==> src/rtl/usr_serial_deserializer.sv <==
// Serial-to-parallel receiver for a universal shift register's serial output.
// Collects WIDTH bits in either bit order, hands each finished word to a
// consumer through a one-word valid/ready holding register, and raises a
// sticky overrun flag whenever a finished word finds the holding register full.
module usr_serial_deserializer #(
    parameter int unsigned WIDTH = 8,
    parameter int unsigned CNT_W = 4
) (
    input  logic             clk_i,
    input  logic             reset_i,
    input  logic             sin_i,
    input  logic             sin_valid_i,
    input  logic             msb_first_i,
    input  logic             frame_start_i,
    output logic [WIDTH-1:0] dout_o,
    output logic             dout_valid_o,
    input  logic             dout_ready_i,
    output logic             busy_o,
    output logic [CNT_W-1:0] bit_cnt_o,
    output logic             overrun_o,
    input  logic             overrun_clr_i
);

    logic [WIDTH-1:0] sr_q, sr_d;
    logic [CNT_W-1:0] bit_cnt_q, bit_cnt_d;
    logic             dir_q, dir_d;
    logic [WIDTH-1:0] dout_q, dout_d;
    logic             dout_valid_q, dout_valid_d;
    logic             overrun_q, overrun_d;

    logic [WIDTH-1:0] sr_base;
    logic [CNT_W-1:0] cnt_base;
    logic             dir_eff;
    logic [WIDTH-1:0] shifted;
    logic             complete;
    logic             hold_free;

    // Next-state: frame_start clears the partial word before the current bit
    // is shifted in, so a coincident bit starts a fresh word.
    always_comb begin
        sr_base      = frame_start_i ? '0 : sr_q;
        cnt_base     = frame_start_i ? '0 : bit_cnt_q;
        // Direction is only taken from msb_first_i on the first bit of a word.
        dir_eff      = (cnt_base == '0) ? msb_first_i : dir_q;
        shifted      = dir_eff ? {sr_base[WIDTH-2:0], sin_i} : {sin_i, sr_base[WIDTH-1:1]};
        complete     = sin_valid_i && (cnt_base == CNT_W'(WIDTH - 1));
        hold_free    = !dout_valid_q || dout_ready_i;

        sr_d         = sr_base;
        bit_cnt_d    = cnt_base;
        dir_d        = dir_q;
        dout_d       = dout_q;
        dout_valid_d = dout_valid_q && !dout_ready_i;
        overrun_d    = overrun_clr_i ? 1'b0 : overrun_q;

        if (sin_valid_i) begin
            sr_d  = shifted;
            dir_d = dir_eff;
            if (complete) begin
                bit_cnt_d = '0;
                if (hold_free) begin
                    dout_d       = shifted;
                    dout_valid_d = 1'b1;
                end else begin
                    // Drop wins over a same-cycle clear.
                    overrun_d = 1'b1;
                end
            end else begin
                bit_cnt_d = cnt_base + CNT_W'(1);
            end
        end
    end

    // State registers with synchronous active-high reset.
    always_ff @(posedge clk_i) begin
        if (reset_i) begin
            sr_q         <= '0;
            bit_cnt_q    <= '0;
            dir_q        <= 1'b0;
            dout_q       <= '0;
            dout_valid_q <= 1'b0;
            overrun_q    <= 1'b0;
        end else begin
            sr_q         <= sr_d;
            bit_cnt_q    <= bit_cnt_d;
            dir_q        <= dir_d;
            dout_q       <= dout_d;
            dout_valid_q <= dout_valid_d;
            overrun_q    <= overrun_d;
        end
    end

    assign dout_o       = dout_q;
    assign dout_valid_o = dout_valid_q;
    assign busy_o       = (bit_cnt_q != '0);
    assign bit_cnt_o    = bit_cnt_q;
    assign overrun_o    = overrun_q;

endmodule

==> config.mk <==
export PLATFORM = ihp-sg13g2
export DESIGN_NAME = usr_serial_deserializer
export DESIGN_NICKNAME = d
export VERILOG_FILES = /design/src/rtl/usr_serial_deserializer.sv
export SDC_FILE = /design/constraint.sdc
export NUM_CORES = 1
export LEC_CHECK = 0
export BUFFER_PORTS_ARGS = -buffer_cell sg13g2_buf_1
export CELL_PAD_IN_SITES_DETAIL_PLACEMENT = 0
export CELL_PAD_IN_SITES_GLOBAL_PLACEMENT = 1
export CORE_MARGIN = 20
export CORE_UTILIZATION = 47
export DETAILED_ROUTE_END_ITERATION = 10
export GPL_ROUTABILITY_DRIVEN = 0
export GPL_TIMING_DRIVEN = 0
export PLACE_DENSITY_LB_ADDON = 0.1
export SETUP_SLACK_MARGIN = 0.4
export SLEW_MARGIN = 10
export SYNTH_ARGS = -nofsm -noshare
export SYNTH_HDL_FRONTEND = slang
export SYNTH_SLANG_ARGS = --single-unit
==> constraint.sdc <==
create_clock -name clk_i -period 2.2 [get_ports clk_i]
set_input_delay 0.11 -clock clk_i [delete_from_list [all_inputs] [get_ports clk_i]]
set_output_delay 0.11 -clock clk_i [all_outputs]
set_load 0.05 [all_outputs]
## Word-level counts from Yosys, hierarchy flattened

Index checks and enable logic that the tools add are counted.

- Add/sub/neg operators: 1
- $mul: 0
- Divide/modulo/power cells: 0
- Order comparisons: 0
- Equality and inequality tests: 1
- Shifts and indexed selects: 0
- Multiplexer cells: 14
- Bitwise logic cells: 0
- Reduce and logical (&&, ||, !) cells: 8

Operator list:

| kind | count |
|---|---|
| $mux 8 | 3 |
| $mux 4 | 3 |
| $mux 1 | 8 |
| $add 4x1->4 const B | 1 |
| $eq 4x3->1 const B | 1 |
| $logic_not 4->1 | 1 |
| $reduce_bool 4->1 | 1 |
| $reduce_and 3->1 | 1 |
| $logic_and 1x1->1 | 2 |
| $logic_not 1->1 | 2 |
| $logic_or 1x1->1 | 1 |

- Flip-flop bits (word level): 23
- Latch bits: 0
- Bits in writable memories: 0
- ROM bits: 0
- Input bits: 8
- Output and inout port bits: 15
- Logic and storage cells: 30
- Memories: 0

## Depth between registers and ports, before layout

Gate-level depths: netlist of the first run.

- Depth after elaboration: 5
- Gate-level depth with buffers: 5

## Least setup slack after synthesis of the first run

Ideal clock, no wire load.

- Kind: register -> register
- Start: register bit_cnt_q[2], in the netlist bit_cnt_o[2]
- End: register dir_q
- Setup time: 0.120 ns
- Data arrival time: 1.191 ns
- Path slack: 0.889 ns
- Cell stages (with the launch flop): 6
- Cells stage by stage: dfrbpq_1 -> nor4_2 -> inv_1 -> a21oi_1 -> mux2_1 -> nor2_1

- Word-level cells in the longest chain between the ends: 3

RTL lines:

| item | RTL line | source |
|---|---|---|
| from (decl) | 25 | `logic [CNT_W-1:0] bit_cnt_q, bit_cnt_d;` |
| from (signal assigned) | 85 | `bit_cnt_q <= bit_cnt_d;` |
| $mux 4 | 42 | `cnt_base = frame_start_i ? '0 : bit_cnt_q;` |
| $logic_not 4->1 | 44 | `dir_eff = (cnt_base == '0) ? msb_first_i : dir_q;` |
| $mux 1 | 44 |  |
| to (signal assigned) | 86 | `dir_q <= dir_d;` |
| to (decl) | 26 | `logic dir_q, dir_d;` |

No other way between the ends.
A chain may end at the register's enable or synchronous reset.

## Worst setup path in the final report of the first run

- Start: register bit_cnt_q[3], in the netlist bit_cnt_o[3]
- End: register sr_q[1]

- Word-level cells in the longest chain between the ends: 5

RTL lines:

| item | RTL line | source |
|---|---|---|
| $mux 4 | 42 |  |
| $logic_not 4->1 | 44 |  |
| $mux 1 | 44 |  |
| $mux 8 | 45 | `shifted = dir_eff ? {sr_base[WIDTH-2:0], sin_i} : {sin_i, sr_base[WIDTH-1:1]};` |
| $mux 8 | 56 | `if (sin_valid_i) begin` |
| to (signal assigned) | 84 | `sr_q <= sr_d;` |
| to (decl) | 24 | `logic [WIDTH-1:0] sr_q, sr_d;` |

No other way between the ends.

==> results.json, run 1 <==
{
  "dr_wl_metal3_um": 1480,
  "ios": 23,
  "crit_path_start_kind": "flop",
  "via_per_inst": 5.26,
  "synthTopCellsByArea": "dfrbpq_1 (52%), a21oi_1 (7.6%), mux2_2 (7.4%)",
  "timing.hold.ws_ns": 0.120,
  "grt_setup_unrepaired": "false",
  "taps": 0,
  "stdcell_area_um2": 2570,
  "ys_seq_area_share_pct": 52.1,
  "hp-start": "overrun_clr_i",
  "rrSetupSlack_ns": 0.80,
  "drtAntennaViolNets": 0,
  "cts_tree": "built",
  "clk_latency_ns": 0.20,
  "start_util_pct": 50.1,
  "max_freq_mhz": 714,
  "synth_cells": 126,
  "firstDrtPassIters": 4,
  "p_leak_nw": 119,
  "period_needed_ns": 1.40,
  "synth_seq_cells": 23,
  "area_growth_pct": 18.8,
  "required_ns": 2.27,
  "synth.cell_area_um2": 2160,
  "drc": 0,
  "whs_endpoint": "overrun_o",
  "ir_worst_vdd_uv": 1450,
  "coreArea_um2": 4320,
  "worstSetupEndpointType": "flop",
  "regToRegStartpoint": "bit_cnt_o[3]",
  "power_frac_clock_pct": 17.1,
  "cts_buffers": 5,
  "p_total_mw": 0.780,
  "finalHoldViolCount": 0,
  "finClkSkew_ns": 0.0136,
  "synth.distinct_cells": 26,
  "avgRoutedWirePerCell_um": 20.1,
  "setup_viol": 0,
  "grt_max_degree": 9,
  "p_sw_mw": 0.133,
  "grtUsageTotal_pct": 4.80,
  "row_count": 17,
  "synth_top_cell_by_area": "dfrbpq_1",
  "post_route_cells_drive_above_1_share_pct": 9.39,
  "path_clk_slew_ns": 0.08,
  "slew_headroom_pct": 88.7,
  "synth_flop_cell": "dfrbpq_1",
  "grt_pass1_wl_um": 6050,
  "insertedDiodeCount": 0,
  "die_y_um": 108,
  "vias": 952,
  "route.metal4.wl_um": 54,
  "worstSetupPathType": "reg -> reg",
  "final_nets": 190,
  "htreeDepth": 2,
  "p_comb_share_pct": 9.1,
  "avgSynthCellArea_um2": 17.2,
  "switching_share_pct": 17.0,
  "max-clock-path-buffers": 2,
  "wl_um": 3640,
  "die_area_um2": 11600,
  "p_int_mw": 0.647,
  "placed_area_um2": 2520,
  "status": "complete, no violations",
  "netlist.area_leader.share_pct": 52.1,
  "mostFrequentLayoutCells": "buf_1 (30), dfrbpq_1 (23), tiehi (23)",
  "final_common_cell": "buf_1",
  "die_w_um": 108,
  "drv_fanout": 0,
  "ctsResizeCount": 0,
  "crit_arrival_ns": 1.47,
  "cap_viol_max_count": 0,
  "fin_cells": 181,
  "drt-metal2-wl_um": 2100,
  "hold_depth": 4,
  "port_buffers": 22,
  "cts-root-buf": "buf_2",
  "clock_sinks": 23,
  "r2r_cells": 6,
  "yosys_warnings": 1,
  "r2r_end": "sr_q[1]",
  "power_density_nw_per_um2": 303,
  "fin_setup_tns_ns": 0,
  "drt_iter0_drc": 45,
  "post-cts-setup-buffers": 0,
  "hp-class": "in -> reg",
  "overflow": 0,
  "grt_pass1_vias": 992,
  "max_slew.worst_pin.slew_ns": 0.283,
  "layout_worst_path_cycle_share_pct": 63.7,
  "power_frac_seq_pct": 73.8,
  "slew_viol_final": 0,
  "hpwl_um": 2970,
  "cp_max_fo": 8,
  "antenna_found_initial": 0,
  "dp_cells": 175,
  "cts_hold_buf": 0
}
-- cell usage after synthesis (all sizes together) (3+ instances only) --
library cell and n:
xnor2 3, dfrbpq 23, inv 16, a21oi 18, o21ai 14, nor2 9, nor3 8, buf 5
mux2 9, nor2b 3, and2 3
-- state kept, by name, indices dropped and copies added, names as in the netlist --
signal / cells
dout_o: 8
sr_q: 8
bit_cnt_o: 4
dir_q: 1
dout_valid_o: 1
overrun_o: 1
-- logic make-up (layout without fill, tap and decap cells) --
kind of cell / Yosys count / after routing / synth area share [%]
compound gates: 36 / 36 / 15.8
simple gates: 33 / 33 / 14.3
flops: 23 / 23 / 52.1
buf+inv: 21 / 54 / 7.22
mux: 9 / 9 / 8.22
xor+xnor: 3 / 3 / 2.01
other cells: 1 / 23 / 0.336
-- power groups by stage --
stage	registers (mW)	logic, mW	clock network [mW]
2_1_floorplan	0.589	0.0495	0
3_3_place_gp	0.587	0.0670	0
3_5_place_dp	0.587	0.0698	0
4_1_cts	0.575	0.0702	0.139
5_1_grt	0.575	0.0779	0.152
6_report	0.576	0.0706	0.133
-- worst max path at each step --
stage / start / endpoint / slack (ns) / depth (start not counted)
2_1_floorplan: bit_cnt_o[2] / dir_q / 0.89 / 5
3_5_place_dp: bit_cnt_o[2] / sr_q[2] / 0.82 / 6
3_3_place_gp: bit_cnt_o[2] / sr_q[0] / 0.98 / 4
6_report: bit_cnt_o[3] / sr_q[1] / 0.80 / 6
4_1_cts: bit_cnt_o[3] / sr_q[2] / 0.79 / 6
5_1_grt: bit_cnt_o[3] / sr_q[1] / 0.70 / 6
-- layout make-up --
class                      count  area (µm²)
clock buffer                   5        45.4
fill                         242        1750
tie                           23         167
clock inverter                 1        5.44
multi-input combinational     81         873
inverter                      16        87.1
sequential                    23        1130
buffer                         5        68.9
timing repair buffer          27         196
-- per-stage QoR --
| step | utilization (%) | setup slack [ns] |
|---|---|---|
| 2_1_floorplan | - | 0.889 |
| 3_3_place_gp | 57.5 | 0.977 |
| 3_5_place_dp | 58.3 | 0.823 |
| 4_1_cts | 59.5 | 0.792 |
| 5_1_grt | 59.5 | 0.698 |
| 6_report | 59.5 | 0.799 |
-- per-layer routing --
layer | up-vias | share of wire [%] | track usage [%]
Metal1 | 537 | - | -
Metal2 | 399 | 58 | 12.5
Metal3 | 16 | 41 | 7.35
Metal4 | 0 | 1.5 | 0
Metal5 | - | 0 | 0
-- worst max-delay path: stages (launching register included) --
cell and delay, ns:
dfrbpq_1 0.23, nor4_2 0.28, mux2_2 0.20, buf_8 0.07
buf_1 0.18, mux2_2 0.23, a21oi_1 0.08
Note: power is estimated with default switching activity, not from simulation.
==> run 2: changes to the inputs <==
--- a/config.mk
+++ b/config.mk
@@ -5,11 +5,12 @@
 export SDC_FILE = /design/constraint.sdc
 export NUM_CORES = 1
 export LEC_CHECK = 0
+export ABC_AREA = 1
 export BUFFER_PORTS_ARGS = -buffer_cell sg13g2_buf_1
 export CELL_PAD_IN_SITES_DETAIL_PLACEMENT = 0
 export CELL_PAD_IN_SITES_GLOBAL_PLACEMENT = 1
 export CORE_MARGIN = 20
-export CORE_UTILIZATION = 47
+export CORE_UTILIZATION = 39
 export DETAILED_ROUTE_END_ITERATION = 10
 export GPL_ROUTABILITY_DRIVEN = 0
 export GPL_TIMING_DRIVEN = 0
==> constraint.sdc (replaced) <==
create_clock -name clk_i -period 1.1 [get_ports clk_i]
set_input_delay 0.055 -clock clk_i [delete_from_list [all_inputs] [get_ports clk_i]]
set_output_delay 0.055 -clock clk_i [all_outputs]
set_load 0.05 [all_outputs]
==> results.json, run 2 <==
{
  "ir_worst_vdd_uv": 4130,
  "area_growth_pct": 46.5,
  "cts_buffers": 5,
  "setup_viol": 0,
  "finClkSkew_ns": 0.00433,
  "mostFrequentLayoutCells": "buf_1 (47), tiehi (23), nand3_1 (20)",
  "p_leak_nw": 135,
  "clock_sinks": 23,
  "via_per_inst": 5.04,
  "final_nets": 228,
  "period_needed_ns": 1.10,
  "worst_path_most_repeated_cell": "nor2_2",
  "synthTopCellsByCount": "dfrbpq_1 (23), nand2_1 (23), a21oi_1 (20), nand3_1 (20), o21ai_1 (10)",
  "coreArea_um2": 4960,
  "worstSetupPathType": "reg -> reg",
  "grt_max_degree": 9,
  "synthMuxAreaShare_pct": 0,
  "die_y_um": 113,
  "critPathMaxStageDelay_ns": 0.20,
  "overflow": 0,
  "firstDrtPassIters": 4,
  "port_buffers": 22,
  "timing.hold.ws_ns": 0.0734,
  "synth_comb_area_leader": "simple AND/OR/NAND/NOR gates",
  "ios": 23,
  "drc": 0,
  "hp-class": "in -> reg",
  "crit_arrival_ns": 1.16,
  "clk_latency_ns": 0.19,
  "cts-root-buf": "buf_4",
  "seq_area_um2": 1130,
  "synth-compound-area-share_pct": 19.1,
  "max_freq_mhz": 912,
  "drtAntennaViolNets": 0,
  "worstSetupEndpointType": "flop",
  "drt_iter0_drc": 68,
  "multi_input_area_um2": 969,
  "synth.distinct_cells": 19,
  "ys_seq_area_share_pct": 53.5,
  "utilization_pct": 62.1,
  "synth_seq_cells": 23,
  "cts_tree": "built",
  "synth_cells": 134,
  "cp_max_fo": 6,
  "crit_path_top_delay_cell": "dfrbpq_2",
  "layout_worst_path_cycle_share_pct": 99.6,
  "fin_setup_tns_ns": 0,
  "final_common_cell": "buf_1",
  "post_route_cells_drive_above_1_share_pct": 26.2,
  "path_cells": "nand3_1 -> nor2_2 -> buf_1 -> nand2_2 -> nor2_2 -> buf_2 -> buf_8 -> o21ai_1 -> a21oi_1",
  "fillers": 281,
  "max_slew.worst_pin.slew_ns": 0.244,
  "hold_depth": 3,
  "antenna_found_initial": 0,
  "synth_top_cell_by_area": "dfrbpq_1",
  "grt_pass1_vias": 1167,
  "hpwl_um": 3170,
  "r2r_cells": 9,
  "crit_path_start_kind": "flop",
  "netlist.area_leader.share_pct": 53.5,
  "avgSynthCellArea_um2": 15.7,
  "start_util_pct": 42.4,
  "die_area_um2": 12900,
  "grt_pass1_wl_um": 7350,
  "grtUsageTotal_pct": 5.20,
  "row_count": 18,
  "drv_fanout": 0,
  "p_total_mw": 1.74,
  "synth_xor_area_share_pct": 0,
  "synthSimpleGateAreaFrac_pct": 21.7,
  "path_clk_slew_ns": 0.05,
  "vias": 1114,
  "htreeDepth": 2,
  "synth_flop_cell": "dfrbpq_1",
  "cap_viol_max_count": 0,
  "avgRoutedWirePerCell_um": 20.9,
  "cts_hold_buf": 0,
  "status": "complete, no violations",
  "required_ns": 1.17,
  "taps": 0,
  "yosys_warnings": 1,
  "slew_headroom_pct": 90.3,
  "slew_viol_final": 0,
  "synthTopCellsByArea": "dfrbpq_1 (54%), a21oi_1 (8.6%), nand3_1 (8.6%)",
  "grt_setup_unrepaired": "true",
  "wl_um": 4620,
  "insertedDiodeCount": 0,
  "power_density_nw_per_um2": 565,
  "max-clock-path-buffers": 2,
  "finalHoldViolCount": 0,
  "synth.cell_area_um2": 2100,
  "die_w_um": 113
}
## run 2: changes by cell type after synthesis, sizes merged, moves of 7 or more
cell	delta
nand2	+22
nand3	+19
mux2	-9
a21o	+8
inv	-7
nor3	-7
## run 2: final timing paths
check | endpoint | from | slack (ns)
setup / recovery | dout_o[6] | bit_cnt_o[1] | 0.004
hold reg to reg | bit_cnt_o[3] | bit_cnt_o[3] | 0.30
setup reg to reg | dout_o[6] | bit_cnt_o[1] | 0.004
hold / removal | overrun_o | overrun_clr_i | 0.07
## run 2: per-layer routing
| metal | track usage [%] | routed length [µm] |
|---|---|---|
| Metal3 | 7.56 | 1910 |
| Metal4 | 0 | 49 |
| Metal2 | 14.1 | 2660 |
| Metal5 | 0 | 0 |
## run 2: cells by family after synthesis
family                 after synthesis
and+or+nand+nor                     55
AOI/OAI and AO/OA                   40
DFF                                 23
buffers and inverters               15
other                                1
## run 2: area by class of cell
cell class	instances	area share, %
buffer	6	2.06
clock buffer	7	2.83
clock inverter	1	0.177
inverter	9	1.65
multi-input combinational	95	31.4
sequential	23	36.8
tie	23	5.41
timing repair buffer	57	19.7
## run 2: critical path, delay by kind of cell (launching register included)
family | cells | cell delay [ns]
AOI/OAI and AO/OA | 2 | 0.13
DFF | 1 | 0.20
buffers and inverters | 3 | 0.26
and+or+nand+nor | 4 | 0.37
## run 2: stage by stage
step,setup WS [ns],instance area (µm²),cells
floorplan,0.0158,2290,156
global placement,0.00745,2450,178
detailed placement,-0.206,2500,185
CTS,0.0482,2890,211
global route,-0.0899,3080,221
finish,0.00401,3080,221
## run 2: repair_timing
item,in CTS,in global routing
setup buffers,18,10
endpoints found under the setup margin,22,26
pin swaps,20,7
gates resized for setup,32,18
## run 2: power by group
part / switching [mW] / total (mW) / internal [mW]
clock: 0.183 / 0.374 / 0.191
sequential: 0.00536 / 1.16 / 1.16
combinational: 0.122 / 0.205 / 0.0831
==> run 3: changes to the inputs <==
--- a/config.mk
+++ b/config.mk
@@ -5,12 +5,11 @@
 export SDC_FILE = /design/constraint.sdc
 export NUM_CORES = 1
 export LEC_CHECK = 0
-export ABC_AREA = 1
 export BUFFER_PORTS_ARGS = -buffer_cell sg13g2_buf_1
 export CELL_PAD_IN_SITES_DETAIL_PLACEMENT = 0
 export CELL_PAD_IN_SITES_GLOBAL_PLACEMENT = 1
 export CORE_MARGIN = 20
-export CORE_UTILIZATION = 39
+export CORE_UTILIZATION = 40
 export DETAILED_ROUTE_END_ITERATION = 10
 export GPL_ROUTABILITY_DRIVEN = 0
 export GPL_TIMING_DRIVEN = 0
==> results.json, run 3 (same netlist as run 1, synthesis figures left out) <==
{
  "port_buffers": 22,
  "area_growth_pct": 41.0,
  "utilization_pct": 61.4,
  "drtAntennaViolNets": 0,
  "final_common_cell": "buf_1",
  "slew_viol_final": 0,
  "cts_buffers": 5,
  "drv_fanout": 0,
  "seq_area_um2": 1130,
  "drc": 0,
  "p_leak_nw": 139,
  "period_needed_ns": 1.13,
  "max_freq_mhz": 884,
  "cts_tree": "built",
  "finClkSkew_ns": 0.00708,
  "use_metal3_pct": 7.33,
  "max_slew.worst_pin.slew_ns": 0.221,
  "die_w_um": 114,
  "multi_input_area_um2": 980,
  "finalHoldViolCount": 0,
  "ir_worst_vdd_uv": 5180,
  "worstSetupEndpointType": "flop",
  "max-clock-path-buffers": 2,
  "layout_worst_path_cycle_share_pct": 103,
  "fillers": 262,
  "setup_viol": 12,
  "grt_max_degree": 9,
  "wl_um": 4260,
  "violations": "negative setup slack",
  "grt_setup_unrepaired": "true",
  "status": "finished with violations",
  "clock_sinks": 23,
  "firstDrtPassIters": 4,
  "timing.hold.ws_ns": 0.0862,
  "mostFrequentLayoutCells": "buf_1 (31), tiehi (23), dfrbpq_1 (19)",
  "fin_ws_ns": -0.0313,
  "r2r_end": "sr_q[0]",
  "crit_path_start_kind": "flop",
  "required_ns": 1.18,
  "cp-startpoint": "bit_cnt_o[3]",
  "cts-root-buf": "buf_4",
  "cap_viol_max_count": 0,
  "die_area_um2": 12900,
  "taps": 0,
  "coreArea_um2": 4960,
  "start_util_pct": 43.6,
  "via_per_inst": 5.30,
  "final_nets": 206,
  "grt_busiest_layer": "Metal2",
  "hp-class": "in -> reg",
  "clk_latency_ns": 0.19,
  "regToRegStartpoint": "bit_cnt_o[3]",
  "slew_headroom_pct": 91.2,
  "vias": 1054,
  "grt_pass1_vias": 1130,
  "drt_iter0_drc": 104,
  "avgRoutedWirePerCell_um": 21.4,
  "insertedDiodeCount": 0,
  "power_density_nw_per_um2": 570,
  "worstSetupPathType": "reg -> reg",
  "post_route_cells_drive_above_1_share_pct": 29.1,
  "r2r_cells": 6,
  "htreeDepth": 2,
  "row_count": 18,
  "cp-endpoint": "sr_q[0]",
  "overflow": 0,
  "path_clk_slew_ns": 0.05,
  "cp_max_fo": 3,
  "rrSetupSlack_ns": -0.03,
  "die_y_um": 114,
  "grt_pass1_wl_um": 6870,
  "grtUsagemetal2_pct": 13.0,
  "ios": 23,
  "grtUsageTotal_pct": 4.91,
  "metal4_usage_pct": 0,
  "antenna_found_initial": 0,
  "hpwl_um": 3060,
  "crit_arrival_ns": 1.21
}
-- run 3: report_power, final --
part	switching, mW	internal [mW]
Clock	0.198	0.191
Combinational	0.101	0.0891
Sequential	0.00970	1.15
Total	0.309	1.43
-- run 3: worst min path at each step --
stage / startpoint / endpoint / slack, ns / cells past startpoint
5_1_grt: overrun_clr_i / overrun_o / 0.10 / 4
3_3_place_gp: overrun_clr_i / overrun_o / 0.28 / 4
3_5_place_dp: overrun_clr_i / overrun_o / 0.29 / 4
4_1_cts: overrun_clr_i / overrun_o / 0.08 / 4
6_report: overrun_clr_i / overrun_o / 0.09 / 4
2_1_floorplan: reset_i / bit_cnt_o[0] / 0.11 / 1
-- run 3: metal layers --
layer   share of wire (%)  vias up  wire length [µm]
Metal4                3.1        0               131
Metal1                  -      574                 -
Metal5                  0        -                 0
Metal2                 56      455              2390
Metal3                 41       25              1740
-- run 3: through the flow --
step	setup TNS (ns)	power, mW	setup WS (ns)	cells	area (µm²)
2_1_floorplan	-0.872	1.28	-0.0775	148	2330
3_3_place_gp	-1.01	1.31	-0.125	170	2490
3_5_place_dp	-3.59	1.32	-0.297	175	2530
4_1_cts	0	1.74	0.00205	197	2890
5_1_grt	-0.864	1.80	-0.0782	199	3050
6_report	-0.207	1.74	-0.0313	199	3050
-- run 3: layout make-up --
cell class | count | share of cell area, %
clock inverters | 1 | 0.178
clock buffers | 7 | 2.86
flip-flops and latches | 23 | 37.2
plain buffers | 5 | 2.26
multi-input cells | 81 | 32.1
tie cells | 23 | 5.47
repair buffers | 43 | 16.9
inverters | 16 | 3.03
-- run 3: repair_timing --
action / CTS / global route
resized for setup: 28 / 22
pin swaps: 6 / 7
setup endpoints to repair: 22 / 28
hold endpoints to repair: 0 / 0
setup buffers: 14 / 2
hold buffers: 0 / 0
-- run 3: critical path, cell delays in order (launching register included) --
cell      delay [ns]
dfrbpq_2        0.20
nor4_2          0.18
buf_2           0.13
mux2_2          0.18
a221oi_1        0.13
buf_2           0.13
a21oi_1         0.06
